### config.mk
export PLATFORM = ihp-sg13g2
export DESIGN_NAME = slv_guard_err_slv
export DESIGN_NICKNAME = d
export VERILOG_FILES = /design/src/rtl/slv_guard_err_pkg.sv /design/src/rtl/slv_guard_err_rd_unit.sv /design/src/rtl/slv_guard_err_slv.sv
export SDC_FILE = /design/constraint.sdc
export NUM_CORES = 1
export LEC_CHECK = 0
export ABC_AREA = 0
export BUFFER_PORTS_ARGS = -buffer_cell sg13g2_buf_2
export CAP_MARGIN = 30
export CORE_MARGIN = 20
export CORE_UTILIZATION = 24
export DETAILED_ROUTE_END_ITERATION = 10
export PLACE_DENSITY_LB_ADDON = 0.12
export SYNTH_ARGS = -nofsm -noshare
export SYNTH_HDL_FRONTEND = slang
export SYNTH_SLANG_ARGS = --single-unit
### constraint.sdc
create_clock -name clk_i -period 1.2 [get_ports clk_i]
set_input_delay 0.06 -clock clk_i [delete_from_list [all_inputs] [get_ports clk_i]]
set_output_delay 0.06 -clock clk_i [all_outputs]
set_load 0.02 [all_outputs]
### src/rtl/slv_guard_err_pkg.sv
// Shared types and constants for the slave-guard error subordinate.
// The default AXI request/response structs match the default port widths of the top.
package slv_guard_err_pkg;

    localparam int unsigned BEAT_W = 8;

    localparam logic [1:0] RESP_OKAY   = 2'b00;
    localparam logic [1:0] RESP_SLVERR = 2'b10;

    typedef enum logic [1:0] {
        W_IDLE,
        W_DATA,
        W_RESP
    } wr_state_e;

    typedef enum logic {
        R_IDLE,
        R_DATA
    } rd_state_e;

    typedef struct packed {
        logic [1:0]        id;
        logic [31:0]       addr;
        logic [BEAT_W-1:0] len;
    } axi_ax_t;

    typedef struct packed {
        logic [31:0] data;
        logic [3:0]  strb;
        logic        last;
    } axi_w_t;

    typedef struct packed {
        logic [1:0] id;
        logic [1:0] resp;
        logic       user;
    } axi_b_t;

    typedef struct packed {
        logic [1:0]  id;
        logic [31:0] data;
        logic [1:0]  resp;
        logic        last;
        logic        user;
    } axi_r_t;

    typedef struct packed {
        axi_ax_t aw;
        logic    aw_valid;
        axi_w_t  w;
        logic    w_valid;
        logic    b_ready;
        axi_ax_t ar;
        logic    ar_valid;
        logic    r_ready;
    } axi_req_t;

    typedef struct packed {
        logic    aw_ready;
        logic    w_ready;
        logic    ar_ready;
        axi_b_t  b;
        logic    b_valid;
        axi_r_t  r;
        logic    r_valid;
    } axi_rsp_t;

endpackage

### src/rtl/slv_guard_err_rd_unit.sv
// Read side of the error subordinate: accepts one AR, then streams len+1 SLVERR beats.
module slv_guard_err_rd_unit
    import slv_guard_err_pkg::*;
#(
    parameter int unsigned IdWidth = 2
) (
    input  logic               i_clk,
    input  logic               i_rst_n,
    input  logic               i_accept,
    input  logic               i_ar_valid,
    input  logic [IdWidth-1:0] i_ar_id,
    input  logic [BEAT_W-1:0]  i_ar_len,
    input  logic               i_r_ready,
    output logic               o_ar_ready,
    output logic               o_r_valid,
    output logic [IdWidth-1:0] o_r_id,
    output logic               o_r_last,
    output logic               o_done,
    output logic               o_busy
);

    rd_state_e          r_state;
    logic [IdWidth-1:0] r_id;
    logic [BEAT_W-1:0]  r_len;
    logic [BEAT_W-1:0]  r_beat;
    logic               w_last;

    assign w_last = (r_beat == r_len);

    // NOTE: sequential state uses non-blocking assignments only, so every register
    // samples the pre-edge values and simulation order cannot change the result.
    always_ff @(posedge i_clk or negedge i_rst_n) begin
        if (!i_rst_n) begin
            r_state <= R_IDLE;
            r_id    <= '0;
            r_len   <= '0;
            r_beat  <= '0;
        end else begin
            case (r_state)
                R_IDLE: begin
                    if (i_ar_valid && o_ar_ready) begin
                        r_id    <= i_ar_id;
                        r_len   <= i_ar_len;
                        r_beat  <= '0;
                        r_state <= R_DATA;
                    end
                end
                R_DATA: begin
                    // The beat counter stops at len, so len = 255 never wraps.
                    if (i_r_ready) begin
                        if (w_last) r_state <= R_IDLE;
                        else        r_beat  <= r_beat + 1'b1;
                    end
                end
                default: r_state <= R_IDLE;
            endcase
        end
    end

    assign o_ar_ready = (r_state == R_IDLE) && i_accept;
    assign o_r_valid  = (r_state == R_DATA);
    assign o_r_id     = o_r_valid ? r_id : '0;
    assign o_r_last   = o_r_valid && w_last;
    assign o_done     = o_r_valid && i_r_ready && w_last;
    assign o_busy     = o_r_valid;

endmodule

### src/rtl/slv_guard_err_slv.sv
// Error-terminating AXI subordinate: completes every accepted write and read with SLVERR
// while the guard isolates the real subordinate, and counts terminated transactions.
module slv_guard_err_slv
    import slv_guard_err_pkg::*;
#(
    parameter int unsigned AxiIdWidth = 2,
    parameter int unsigned DataWidth  = 32,
    parameter logic [31:0] RespData   = 32'hBADCAB1E,
    parameter int unsigned CntWidth   = 6,
    parameter type         req_t      = axi_req_t,
    parameter type         rsp_t      = axi_rsp_t
) (
    input  logic                clk_i,
    input  logic                rst_ni,
    input  logic                isolate_i,
    input  req_t                req_i,
    output rsp_t                rsp_o,
    input  logic                cnt_clr_i,
    output logic [CntWidth-1:0] wr_err_cnt_o,
    output logic [CntWidth-1:0] rd_err_cnt_o,
    output logic                busy_o
);

    localparam logic [DataWidth-1:0] RESP_DATA = DataWidth'(RespData);

    wr_state_e             r_wr_state;
    logic [AxiIdWidth-1:0] r_aw_id;
    logic                  r_iso;
    logic [CntWidth-1:0]   r_wr_cnt;
    logic [CntWidth-1:0]   r_rd_cnt;

    logic                  w_aw_ready;
    logic                  w_w_ready;
    logic                  w_b_valid;
    logic                  w_wr_done;
    logic                  w_ar_ready;
    logic                  w_r_valid;
    logic [AxiIdWidth-1:0] w_r_id;
    logic                  w_r_last;
    logic                  w_rd_done;
    logic                  w_rd_busy;
    logic                  w_unused_req;

    // Registering isolate keeps every rsp_o field a pure decode of flops.
    always_ff @(posedge clk_i or negedge rst_ni) begin
        if (!rst_ni) r_iso <= 1'b0;
        else         r_iso <= isolate_i;
    end

    always_ff @(posedge clk_i or negedge rst_ni) begin
        if (!rst_ni) begin
            r_wr_state <= W_IDLE;
            r_aw_id    <= '0;
        end else begin
            case (r_wr_state)
                W_IDLE: begin
                    if (req_i.aw_valid && w_aw_ready) begin
                        r_aw_id    <= req_i.aw.id;
                        r_wr_state <= W_DATA;
                    end
                end
                W_DATA: begin
                    if (req_i.w_valid && req_i.w.last) r_wr_state <= W_RESP;
                end
                W_RESP: begin
                    if (req_i.b_ready) r_wr_state <= W_IDLE;
                end
                default: r_wr_state <= W_IDLE;
            endcase
        end
    end

    assign w_aw_ready = (r_wr_state == W_IDLE) && r_iso;
    assign w_w_ready  = (r_wr_state == W_DATA);
    assign w_b_valid  = (r_wr_state == W_RESP);
    assign w_wr_done  = w_b_valid && req_i.b_ready;

    slv_guard_err_rd_unit #(
        .IdWidth (AxiIdWidth)
    ) u_rd_unit (
        .i_clk      (clk_i),
        .i_rst_n    (rst_ni),
        .i_accept   (r_iso),
        .i_ar_valid (req_i.ar_valid),
        .i_ar_id    (req_i.ar.id),
        .i_ar_len   (req_i.ar.len),
        .i_r_ready  (req_i.r_ready),
        .o_ar_ready (w_ar_ready),
        .o_r_valid  (w_r_valid),
        .o_r_id     (w_r_id),
        .o_r_last   (w_r_last),
        .o_done     (w_rd_done),
        .o_busy     (w_rd_busy)
    );

    // Clear wins over a coincident increment; both counters stick at all-ones.
    always_ff @(posedge clk_i or negedge rst_ni) begin
        if (!rst_ni) begin
            r_wr_cnt <= '0;
            r_rd_cnt <= '0;
        end else if (cnt_clr_i) begin
            r_wr_cnt <= '0;
            r_rd_cnt <= '0;
        end else begin
            if (w_wr_done && (r_wr_cnt != '1)) r_wr_cnt <= r_wr_cnt + 1'b1;
            if (w_rd_done && (r_rd_cnt != '1)) r_rd_cnt <= r_rd_cnt + 1'b1;
        end
    end

    always_comb begin
        rsp_o          = '0;
        rsp_o.aw_ready = w_aw_ready;
        rsp_o.w_ready  = w_w_ready;
        rsp_o.ar_ready = w_ar_ready;
        rsp_o.b_valid  = w_b_valid;
        rsp_o.b.id     = w_b_valid ? r_aw_id : '0;
        rsp_o.b.resp   = w_b_valid ? RESP_SLVERR : RESP_OKAY;
        rsp_o.r_valid  = w_r_valid;
        rsp_o.r.id     = w_r_id;
        rsp_o.r.data   = w_r_valid ? RESP_DATA : '0;
        rsp_o.r.resp   = w_r_valid ? RESP_SLVERR : RESP_OKAY;
        rsp_o.r.last   = w_r_last;
    end

    assign wr_err_cnt_o = r_wr_cnt;
    assign rd_err_cnt_o = r_rd_cnt;
    assign busy_o       = (r_wr_state != W_IDLE) || w_rd_busy;
    assign w_unused_req = ^req_i;

endmodule

==> results.tsv, run 1 <==
metric	value	unit
combinational share of power	32.7	%
Finished Layout Cells	308	
Slew Viols, Final	0	
antenna violations before repair	0	
clock slew at reported path FFs	0.04	ns
Setup crit end	rd_err_cnt_o[2]	
max-fanout violation count	0	
worst min-delay path category	primary input to register	
largest net degree at the start of global routing	9	
Synth Instances	217	
reg2reg end	rd_err_cnt_o[2]	
PD cells	892	mW/mm^2
worst r2r path cells	7	
sequential share of the synthesized area	49.1	%
TritonRoute pass-1 iters	4	
Unique masters post-synth	27	
P_int	2.99	mW
Post-Syn Area per Cell	16.5	um^2
Tmin final	1.17	ns
final net count	436	
WL/cell	25.3	um
Setup CP Type	register to register	
Root Buffer	buf_4	
final setup fails	0	
Worst Path Max Fanout	2	
Buffers on Ports	65	
fin worst setup slack	0.0282	ns
CP Launch Point	u_rd_unit.r_beat[5]	
worst slew pin tran	0.227	ns
core area	0.0143	mm^2
first-pass GRT wire length	11.6	mm
vias in the first global route	1660	
critical path arrival	1.28	ns
synth warn	1	
# Taps	0	
WL final	7.80	mm
htree depth	3	
Clk Latency, worst-skew pair	0.23	ns
fin crit share	97.7	%
Switching Share	26.9	%
synth-to-layout area growth	27.8	%
Crit. End Element	register	
Fillers	979	
dpl cells	282	
VDD IR max	29.6	mV
slew margin rel.	90.9	%
unrepaired setup endpoints after global routing	yes	
via/cell ratio	5.08	
clock skew	0.00286	ns
CTS tree	built	
Num CTS Buffers	9	
Post-Place Worst Slack	-0.00250	ns
Residual DRC	0	
initial DRC count	54	
cell depth of the worst hold path	3	
leak pwr	623	nW
deepest clock path buffer count	2	
via count	1565	
Initial Utilization	25.1	%
Die Area	0.0263	mm^2
Seq pwr share	53.5	%
overflow left after global routing	0	
antenna-violating nets left	0	
max-cap viol count	0	
Total GRT Usage	4.09	%
Hold Startpoint	req_i[45]	
Seq. cell area	0.00177	mm^2
RR Startpoint	u_rd_unit.r_beat[5]	
Startpoint Class	register	
Max Clk Rate	853	MHz
Worst R2R Setup Slack	0.03	ns
status	finished, final reports clean	
row count	31	
HPWL after DPL	6.36	mm
clock network power share	13.9	%
Horiz. Die Dim	162	um
final hold violation count	0	
Seq cells post-synth	36	
total clock sinks	36	
multi-input logic area	0.00144	mm^2
n_diodes	0	
switching pwr	1.10	mW
num ports	191	
share of cells above drive strength 1	29.2	%
Mapped Area	0.00359	mm^2
CP required	1.31	ns
GPL Wtd Cong	0.505	
die height	162	um
-- cell usage in the layout, fill, tap and decap left out, drive strengths merged --
cell         Yosys  final
buf             48    108
dfrbpq          36     36
tielo            1     17
nand2           16     16
mux2            15     15
xnor2           12     12
nor2            12     12
nand3           11     11
dlygate4sd3      0     11
a21oi           10     10
and2             8      8
and4             8      8
nor2b            7      7
inv              3      7
nand4            6      6
o21ai            6      6
nor3             5      5
and3             4      4
a21o             3      3
xor2             2      2
nand2b           1      1
nor4             1      1
nand3b           1      1
or4              1      1
-- how the worst min path moves through the flow --
stage	to	slack (ns)
after floorplan	r_iso	0.09
after global placement	r_iso	0.15
after detailed placement	r_iso	0.15
after CTS	r_wr_state[1]	0.001
after global routing	r_wr_state[1]	0.005
final	r_wr_state[1]	0.01
-- logic make-up after synthesis --
family | share of synthesized area (%)
other | 0.202
buffers and inverters | 10.7
DFF | 49.1
AOI/OAI and AO/OA | 5.11
and+or+nand+nor | 21.6
muxes | 7.58
xor gates and xnor gates | 5.66
-- worst max-delay path, stage by stage (launching register included) --
cell	delay (ns)
dfrbpq_2	0.20
xnor2_1	0.10
nand4_1	0.14
buf_4	0.11
buf_8	0.07
nor3_2	0.11
and3_1	0.17
mux2_1	0.16
-- flip-flops by register name, indices dropped and copies added (netlist names) --
register and count:
u_rd_unit.r_id 2, r_aw_id 2, r_wr_state 2, rd_err_cnt_o 6, u_rd_unit.r_beat 8, wr_err_cnt_o 6
u_rd_unit.r_len 8, r_iso 1, u_rd_unit.o_busy 1
-- synth_stat cells, drive strengths merged --
library cell	n	area share (%)
buf	48	10
dfrbpq	36	49
nand2	16	3.2
mux2	15	7.6
nor2	12	2.5
xnor2	12	4.9
nand3	11	2.8
a21oi	10	2.5
and2	8	2.0
and4	8	3.2
nor2b	7	1.8
nand4	6	1.8
o21ai	6	1.5
nor3	5	1.5
and3	4	1.4
a21o	3	1.1
inv	3	0.46
xor2	2	0.81
nand2b	1	0.25
nand3b	1	0.35
nor4	1	0.30
or4	1	0.40
tielo	1	0.20
-- final cells by class --
class | instances | area share, %
flip-flops and latches | 36 | 38.6
multi-input cells | 129 | 31.3
repair buffers | 110 | 23.7
clock buffers | 9 | 2.85
tie cells | 17 | 2.69
clock inverters | 4 | 0.475
inverters | 3 | 0.356
-- power groups by stage --
stage	Sequential (mW)	Clock (mW)	Combinational, mW
finish	2.19	0.568	1.34
global route	2.22	0.638	1.46
CTS	2.20	0.598	1.32
detailed placement	2.21	0	1.26
global placement	2.21	0	1.27
floorplan	2.22	0	0.833
-- per-layer routing --
metal   vias to the layer above  GRT usage, %  wire length (um)  part of all wire [%]
Metal2                      667          10.2              4510                    58
Metal1                      893             -                 -                     -
Metal4                        0             0                12                  0.15
Metal3                        5          6.58              3280                    42
Metal5                        -             0                 0                     0
-- repair_timing --
| action | 4_1_cts | 5_1_grt |
|---|---|---|
| hold buffers | 3 | 8 |
| setup buffers | 1 | 2 |
| gates resized for setup | 5 | 5 |
| pin swaps | 7 | 5 |
| endpoints found under the hold margin | 5 | 8 |
| setup endpoints to repair | 3 | 16 |
-- per-stage QoR --
stage          util (%)  instance area [um^2]  TNS (ns)  hold slack (ns)  power, mW
2_1_floorplan         -                  3710         0           0.0922       3.05
3_3_place_gp       29.4                  4190  -0.00600            0.153       3.48
3_5_place_dp       29.4                  4190  -0.00250            0.154       3.48
4_1_cts            31.0                  4430   -0.0505          0.00141       4.11
5_1_grt            32.1                  4580    -0.354          0.00541       4.32
6_report           32.1                  4580         0           0.0137       4.09
No activity file was read; power rests on OpenSTA's default activity.
==> inputs of run 2 (changes only) <==
ABC_AREA = 1   (was 0)
CTS_CLUSTER_DIAMETER = 80   (was default)
==> run 2 against run 1 <==
Worst setup slack gained 0.082 ns. Maximum frequency is 7.5% higher. Clock-buffer cell count is the same. Sequential share of layout area is 1.7 points higher. First-iteration DRC count increased by 7.4%. Sequential power barely moved. Final area down 4.0%. Hold slack better by 0.011 ns. Non-clock buffer count shrank 15. Critical path type unchanged. Largest cell class unchanged. Largest power group unchanged. Highest routed layer unchanged.
==> results.tsv, run 2 <==
metric	value	unit	change
status	finished, final reports clean		
via/cell ratio	4.98		-2.1%
slew margin rel.	90.1	%	-0.79 points
vias in the first global route	1805		+8.7%
Num CTS Buffers	9		unchanged
total clock sinks	36		unchanged
Die Area	0.0265	mm^2	+0.61%
Critical path buffers and inverters	2		unchanged
row count	31		unchanged
final hold violation count	0		unchanged
final setup fails	0		unchanged
Setup CP Type	register to register		
deepest clock path buffer count	2		unchanged
PD cells	890	mW/mm^2	-0.22%
main combinational cell family by area after synthesis	simple AND/OR/NAND/NOR gates		
cell depth of the worst hold path	2		-1
Area contributors post-synth	dfrbpq_1 49%, nand2_1 9.2%, buf_1 9.0%, mux2_1 6.0%, nand3_1 5.0%		
Fillers	1004		+2.6%
critical path arrival	1.20	ns	-0.08 ns
Synth Instances	254		+17%
most common cell after layout, fill and taps aside	buf_2		
overflow left after global routing	0		unchanged
CTS tree	built		
reg2reg end	rd_err_cnt_o[1]		
fin crit share	90.8	%	-6.8 points
clock slew at reported path FFs	0.04	ns	about the same
n_diodes	0		unchanged
synth warn	1		unchanged
Buffers on Ports	65		unchanged
CP required	1.31	ns	about the same
initial DRC count	58		+7.4%
top cell type's share of synthesized area	48.7	%	-0.39 points
Unique masters post-synth	20		-26%
Worst R2R Setup Slack	0.11	ns	+0.08 ns
clock skew	0.00467	ns	+0.00181 ns
Max Clk Rate	917	MHz	+7.5%
TritonRoute pass-1 iters	4		unchanged
Simple-Gate Fraction of Synth Area	23.8	%	+2.2 points
HPWL after DPL	6.33	mm	-0.40%
CP dominant cell by count	nand2_1		
Compound-Gate Fraction of Synth Area	4.51	%	-0.59 points
unrepaired setup endpoints after global routing	no		
Final Util	30.7	%	-1.4 points
Residual DRC	0		unchanged
VDD IR max	5.37	mV	-82%
count leader, synth	nand2_1		
cell breakdown of the critical path	xnor2_1 > nand2_1 > nor2_2 > buf_1 > nand4_1 > buf_4 > nand3_1 > nand2_1		
antenna-violating nets left	0		unchanged
Overall Power	3.92	mW	-4.2%
setup TNS	0	ns	unchanged
max-cap viol count	0		unchanged
RR Startpoint	u_rd_unit.r_beat[1]		
Slew Viols, Final	0		unchanged
top cells by count, synth	46 x nand2_1, 45 x buf_1, 36 x dfrbpq_1		
worst slew pin tran	0.247	ns	+0.0198 ns
Hold Startpoint	req_i[125]		
first-pass GRT wire length	11.9	mm	+2.7%
WL/cell	23.9	um	-5.4%
XOR/XNOR share of the synthesized area	3.21	%	-2.5 points
largest net degree at the start of global routing	9		unchanged
WL final	7.93	mm	+1.7%
most common flop cell mapped by yosys	dfrbpq_1		
Startpoint Class	register		
Tmin final	1.09	ns	-0.0817 ns
Seq cells post-synth	36		unchanged
core area	0.0143	mm^2	+0.39%
Crit. End Element	register		
synth-to-layout area growth	21.7	%	
die height	163	um	+0.31%
GPL Wtd Cong	0.534		+5.7%
Worst path slowest cell	dfrbpq_2		
post-synthesis mux area share	6.02	%	-1.6 points
most frequent cells in the layout	67 x buf_2, 45 x nand2_1, 30 x dfrbpq_1, 29 x inv_1, 24 x buf_1		
Endpoint, Worst Hold	r_aw_id[1]		
Clk Latency, worst-skew pair	0.23	ns	about the same
Worst Path Max Fanout	5		+3
Mapped Area	0.00362	mm^2	+0.81%
max-fanout violation count	0		unchanged
sequential share of the synthesized area	48.7	%	-0.39 points
post-synthesis cell type with the largest combined area	dfrbpq_1		
Max stage delay on crit path	0.21	ns	about the same
Horiz. Die Dim	163	um	+0.31%
share of cells above drive strength 1	28.1	%	-1.1 points
worst min-delay path category	primary input to register		
num ports	191		unchanged
# Taps	0		unchanged
Largest regs	u_rd_unit.r_beat x8, u_rd_unit.r_len x8		
leak pwr	631	nW	+1.3%
via count	1647		+5.2%
worst r2r path cells	8		+1
Total GRT Usage	4.16	%	+0.065 points
Root Buffer	buf_4		
Crit path max-delay family	simple AND/OR/NAND/NOR gates		
Initial Utilization	25.2	%	+0.10 points
Post-Syn Area per Cell	14.2	um^2	-14%
final net count	459		+5.3%
htree depth	3		unchanged
antenna violations before repair	0		unchanged
-- run 2: cell types whose count changed in the layout (fill, tap and decap cells not counted), sizes merged, moves of 8 or more --
cell | before | now
nand3 | 11 | 20
and4 | 8 | 0
inv | 7 | 30
dlygate4sd3 | 11 | 2
nand2 | 16 | 50
nor2 | 12 | 20
-- run 2: report_power, final --
| group | total, mW | internal [mW] | switching, mW |
|---|---|---|---|
| clock | 0.572 | 0.285 | 0.286 |
| sequential | 2.22 | 2.07 | 0.145 |
| combinational | 1.13 | 0.499 | 0.634 |
| total | 3.92 | 2.86 | 1.07 |
-- run 2: worst max path at each step --
stage / startpoint / to / slack [ns] / cells past startpoint
floorplan: u_rd_unit.o_busy / u_rd_unit.r_len[0] / 0.17 / 4
detailed placement: u_rd_unit.r_beat[3] / rd_err_cnt_o[3] / -0.03 / 7
global route: u_rd_unit.r_beat[5] / rd_err_cnt_o[1] / 0.006 / 8
CTS: u_rd_unit.r_beat[3] / rsp_o[2] / 0.02 / 7
global placement: u_rd_unit.r_beat[3] / rd_err_cnt_o[3] / -0.04 / 7
finish: u_rd_unit.r_beat[1] / rd_err_cnt_o[1] / 0.11 / 8
-- run 2: area by class of cell --
| cell class | instances | area (um^2) | share of cell area [%] |
|---|---|---|---|
| sequential | 36 | 1770 | 40.3 |
| multi-input combinational | 144 | 1370 | 31.0 |
| timing repair buffer | 95 | 844 | 19.2 |
| inverter | 26 | 143 | 3.26 |
| clock buffer | 9 | 131 | 2.97 |
| tie | 17 | 123 | 2.80 |
| clock inverter | 4 | 21.8 | 0.494 |
-- run 2: through the flow --
step | std cells | area, um^2 | setup slack [ns] | hold slack [ns]
finish | 331 | 4400 | 0.110 | 0.0251
global route | 331 | 4400 | 0.00558 | 0.00170
CTS | 328 | 4350 | 0.0175 | 0.0105
detailed placement | 313 | 4170 | -0.0345 | 0.155
global placement | 313 | 4170 | -0.0406 | 0.152
floorplan | 270 | 3730 | 0.168 | 0.0922
-- run 2: cells by family after synthesis --
logic type	Yosys count
XOR/XNOR	8
other	1
AO/OA/AOI/OAI	18
buffers and inverters	73
multiplexers	12
AND/OR/NAND/NOR	106
flip-flops	36
-- run 2: layer usage --
layer | track usage (%) | wire, um | vias to the layer above
Metal4 | 0 | 31 | 0
Metal3 | 7.21 | 4020 | 8
Metal2 | 9.69 | 3870 | 706
Metal1 | - | - | 933
Metal5 | 0 | 0 | -
-- run 2: timing repair --
| item | in CTS | in global routing |
|---|---|---|
| setup endpoints to repair | 5 | 9 |
| resized for setup | 0 | 9 |
| setup buffers | 1 | 2 |
| endpoints found under the hold margin | 1 | 1 |
| hold buffers | 1 | 1 |
| pin swaps | 1 | 6 |
==> inputs of run 3 (changes only) <==
GPL_TIMING_DRIVEN = 0   (was default)
==> run 3 against run 2 <==
Cell count up 13%. Global-route usage up 0.083 points. Die area unchanged. Sequential share of layout area down 2.8 points. Largest cell class unchanged.
==> results.tsv, run 3 (synthesis results as in run 2) <==
metric	value	unit	change
Fillers	992		-1.2%
share of cells above drive strength 1	26.0	%	-2.1 points
Worst path slowest cell	dfrbpq_2		
Initial Utilization	25.2	%	unchanged
antenna violations before repair	0		unchanged
WL final	8.23	mm	+3.9%
# Taps	0		unchanged
most frequent cells in the layout	69 x buf_2, 62 x buf_1, 45 x nand2_1, 30 x dfrbpq_1, 29 x inv_1		
initial DRC count	50		-14%
HPWL after DPL	6.62	mm	+4.6%
slew margin rel.	89.5	%	-0.62 points
final setup fails	0		unchanged
RR Startpoint	u_rd_unit.r_beat[0]		
synth-to-layout area growth	30.8	%	
GPL Wtd Cong	0.534		unchanged
CP Launch Point	u_rd_unit.r_beat[0]		
worst slew pin tran	0.263	ns	+0.0157 ns
Critical path buffers and inverters	2		unchanged
Crit. End Element	output port		
Crit path max-delay family	simple AND/OR/NAND/NOR gates		
fin crit share	91.6	%	+0.74 points
max-fanout violation count	0		unchanged
final hold violation count	0		unchanged
Setup CP Type	register to output port		
Startpoint Class	register		
leak pwr	615	nW	-2.5%
Die Area	0.0265	mm^2	unchanged
PD cells	848	mW/mm^2	-4.7%
fin worst setup slack	0.101	ns	-0.00893 ns
Worst Path Max Fanout	6		+1
clock slew at reported path FFs	0.04	ns	about the same
unrepaired setup endpoints after global routing	no		
max-cap viol count	0		unchanged
Residual DRC	0		unchanged
VDD IR max	10.5	mV	+95%
first-pass GRT wire length	12.3	mm	+2.9%
n_diodes	0		unchanged
most common cell after layout, fill and taps aside	buf_2		
deepest clock path buffer count	2		unchanged
Max Clk Rate	910	MHz	-0.81%
Buffers on Ports	65		unchanged
Hold Startpoint	cnt_clr_i		
Clk Latency, worst-skew pair	0.22	ns	about the same
Post-Place Worst Slack	-0.107	ns	-0.0728 ns
multi-input logic area	0.00137	mm^2	+0.27%
final net count	501		+9.2%
Finished Layout Cells	373		+13%
total clock sinks	36		unchanged
via/cell ratio	4.75		-4.6%
Slew Viols, Final	0		unchanged
antenna-violating nets left	0		unchanged
vias in the first global route	1887		+4.5%
TritonRoute pass-1 iters	4		unchanged
status	finished, final reports clean		
critical path arrival	1.04	ns	-0.16 ns
via count	1770		+7.5%
Seq. cell area	0.00177	mm^2	unchanged
Horiz. Die Dim	163	um	unchanged
die height	163	um	unchanged
Largest regs	u_rd_unit.r_beat x8, u_rd_unit.r_len x8		
dpl cells	350		+12%
largest net degree at the start of global routing	9		unchanged
core area	0.0143	mm^2	unchanged
CTS tree	built		
Tmin final	1.10	ns	+0.00893 ns
clock skew	0.00301	ns	-0.00166 ns
num ports	191		unchanged
Max stage delay on crit path	0.22	ns	about the same
Num CTS Buffers	9		unchanged
Overall Power	4.01	mW	+2.4%
htree depth	3		unchanged
overflow left after global routing	0		unchanged
worst min-delay path category	primary input to register		
WL/cell	22.1	um	-7.8%
row count	31		unchanged
Root Buffer	buf_4		
Total GRT Usage	4.24	%	+0.083 points
Hold Slack	0.0189	ns	-0.00621 ns
setup TNS	0	ns	unchanged
CP required	1.14	ns	-0.17 ns
cell breakdown of the critical path	xnor2_1 > nand2_1 > nor2_2 > nand2_2 > nor2_1 > buf_1 > buf_2		
## run 3: cell count changes in the layout (fill, tap and decap cells not counted)
cell	delta
buf_2	+2
nor2_2	+1
buf_1	+38
buf_4	+1
dlygate4sd3_1	+1
nor2_1	-1
## run 3: through the flow
step / instance area [um^2] / util, %
6_report: 4730 / 33.0
5_1_grt: 4730 / 33.0
4_1_cts: 4630 / 32.3
3_5_place_dp: 4430 / 30.9
3_3_place_gp: 4320 / 30.1
2_1_floorplan: 3730 / -
## run 3: cell type report
cell class              instances  share of cell area, %
plain buffers                  47                   7.29
flip-flops and latches         36                   37.5
tie cells                      17                   2.61
clock inverters                 4                  0.460
clock buffers                   9                   2.76
multi-input cells             144                   28.9
inverters                      26                   3.03
repair buffers                 90                   17.4
## run 3: metal layers
layer / up-vias / track usage, % / wire length [um]
Metal1: 1016 / - / -
Metal2: 750 / 9.43 / 4030
Metal3: 4 / 7.70 / 4190
Metal4: 0 / 0 / 11
Metal5: - / 0 / 0
## run 3: repair_timing
item | in CTS | in global routing
hold endpoints to repair | 1 | 2
setup buffers | 2 | 5
resized for setup | 3 | 11
hold buffers | 1 | 2
setup endpoints to repair | 19 | 18
pin swaps | 1 | 4
## run 3: report_power, final
group | switching [mW] | internal [mW]
combinational | 0.649 | 0.564
clock | 0.290 | 0.285
sequential | 0.155 | 2.07
total | 1.09 | 2.92
## run 3: worst paths after layout
path / slack (ns) / cells past startpoint / endpoint
min in group asynchronous: 0.15 / 2 / u_rd_unit.r_len[2]
worst min register to register: 0.31 / 2 / rd_err_cnt_o[5]
worst min-delay path: 0.02 / 2 / wr_err_cnt_o[5]
worst max-delay path: 0.10 / 7 / rsp_o[2]
worst max register to register: 0.12 / 10 / u_rd_unit.r_beat[1]
max in group asynchronous: 0.44 / 4 / rd_err_cnt_o[3]
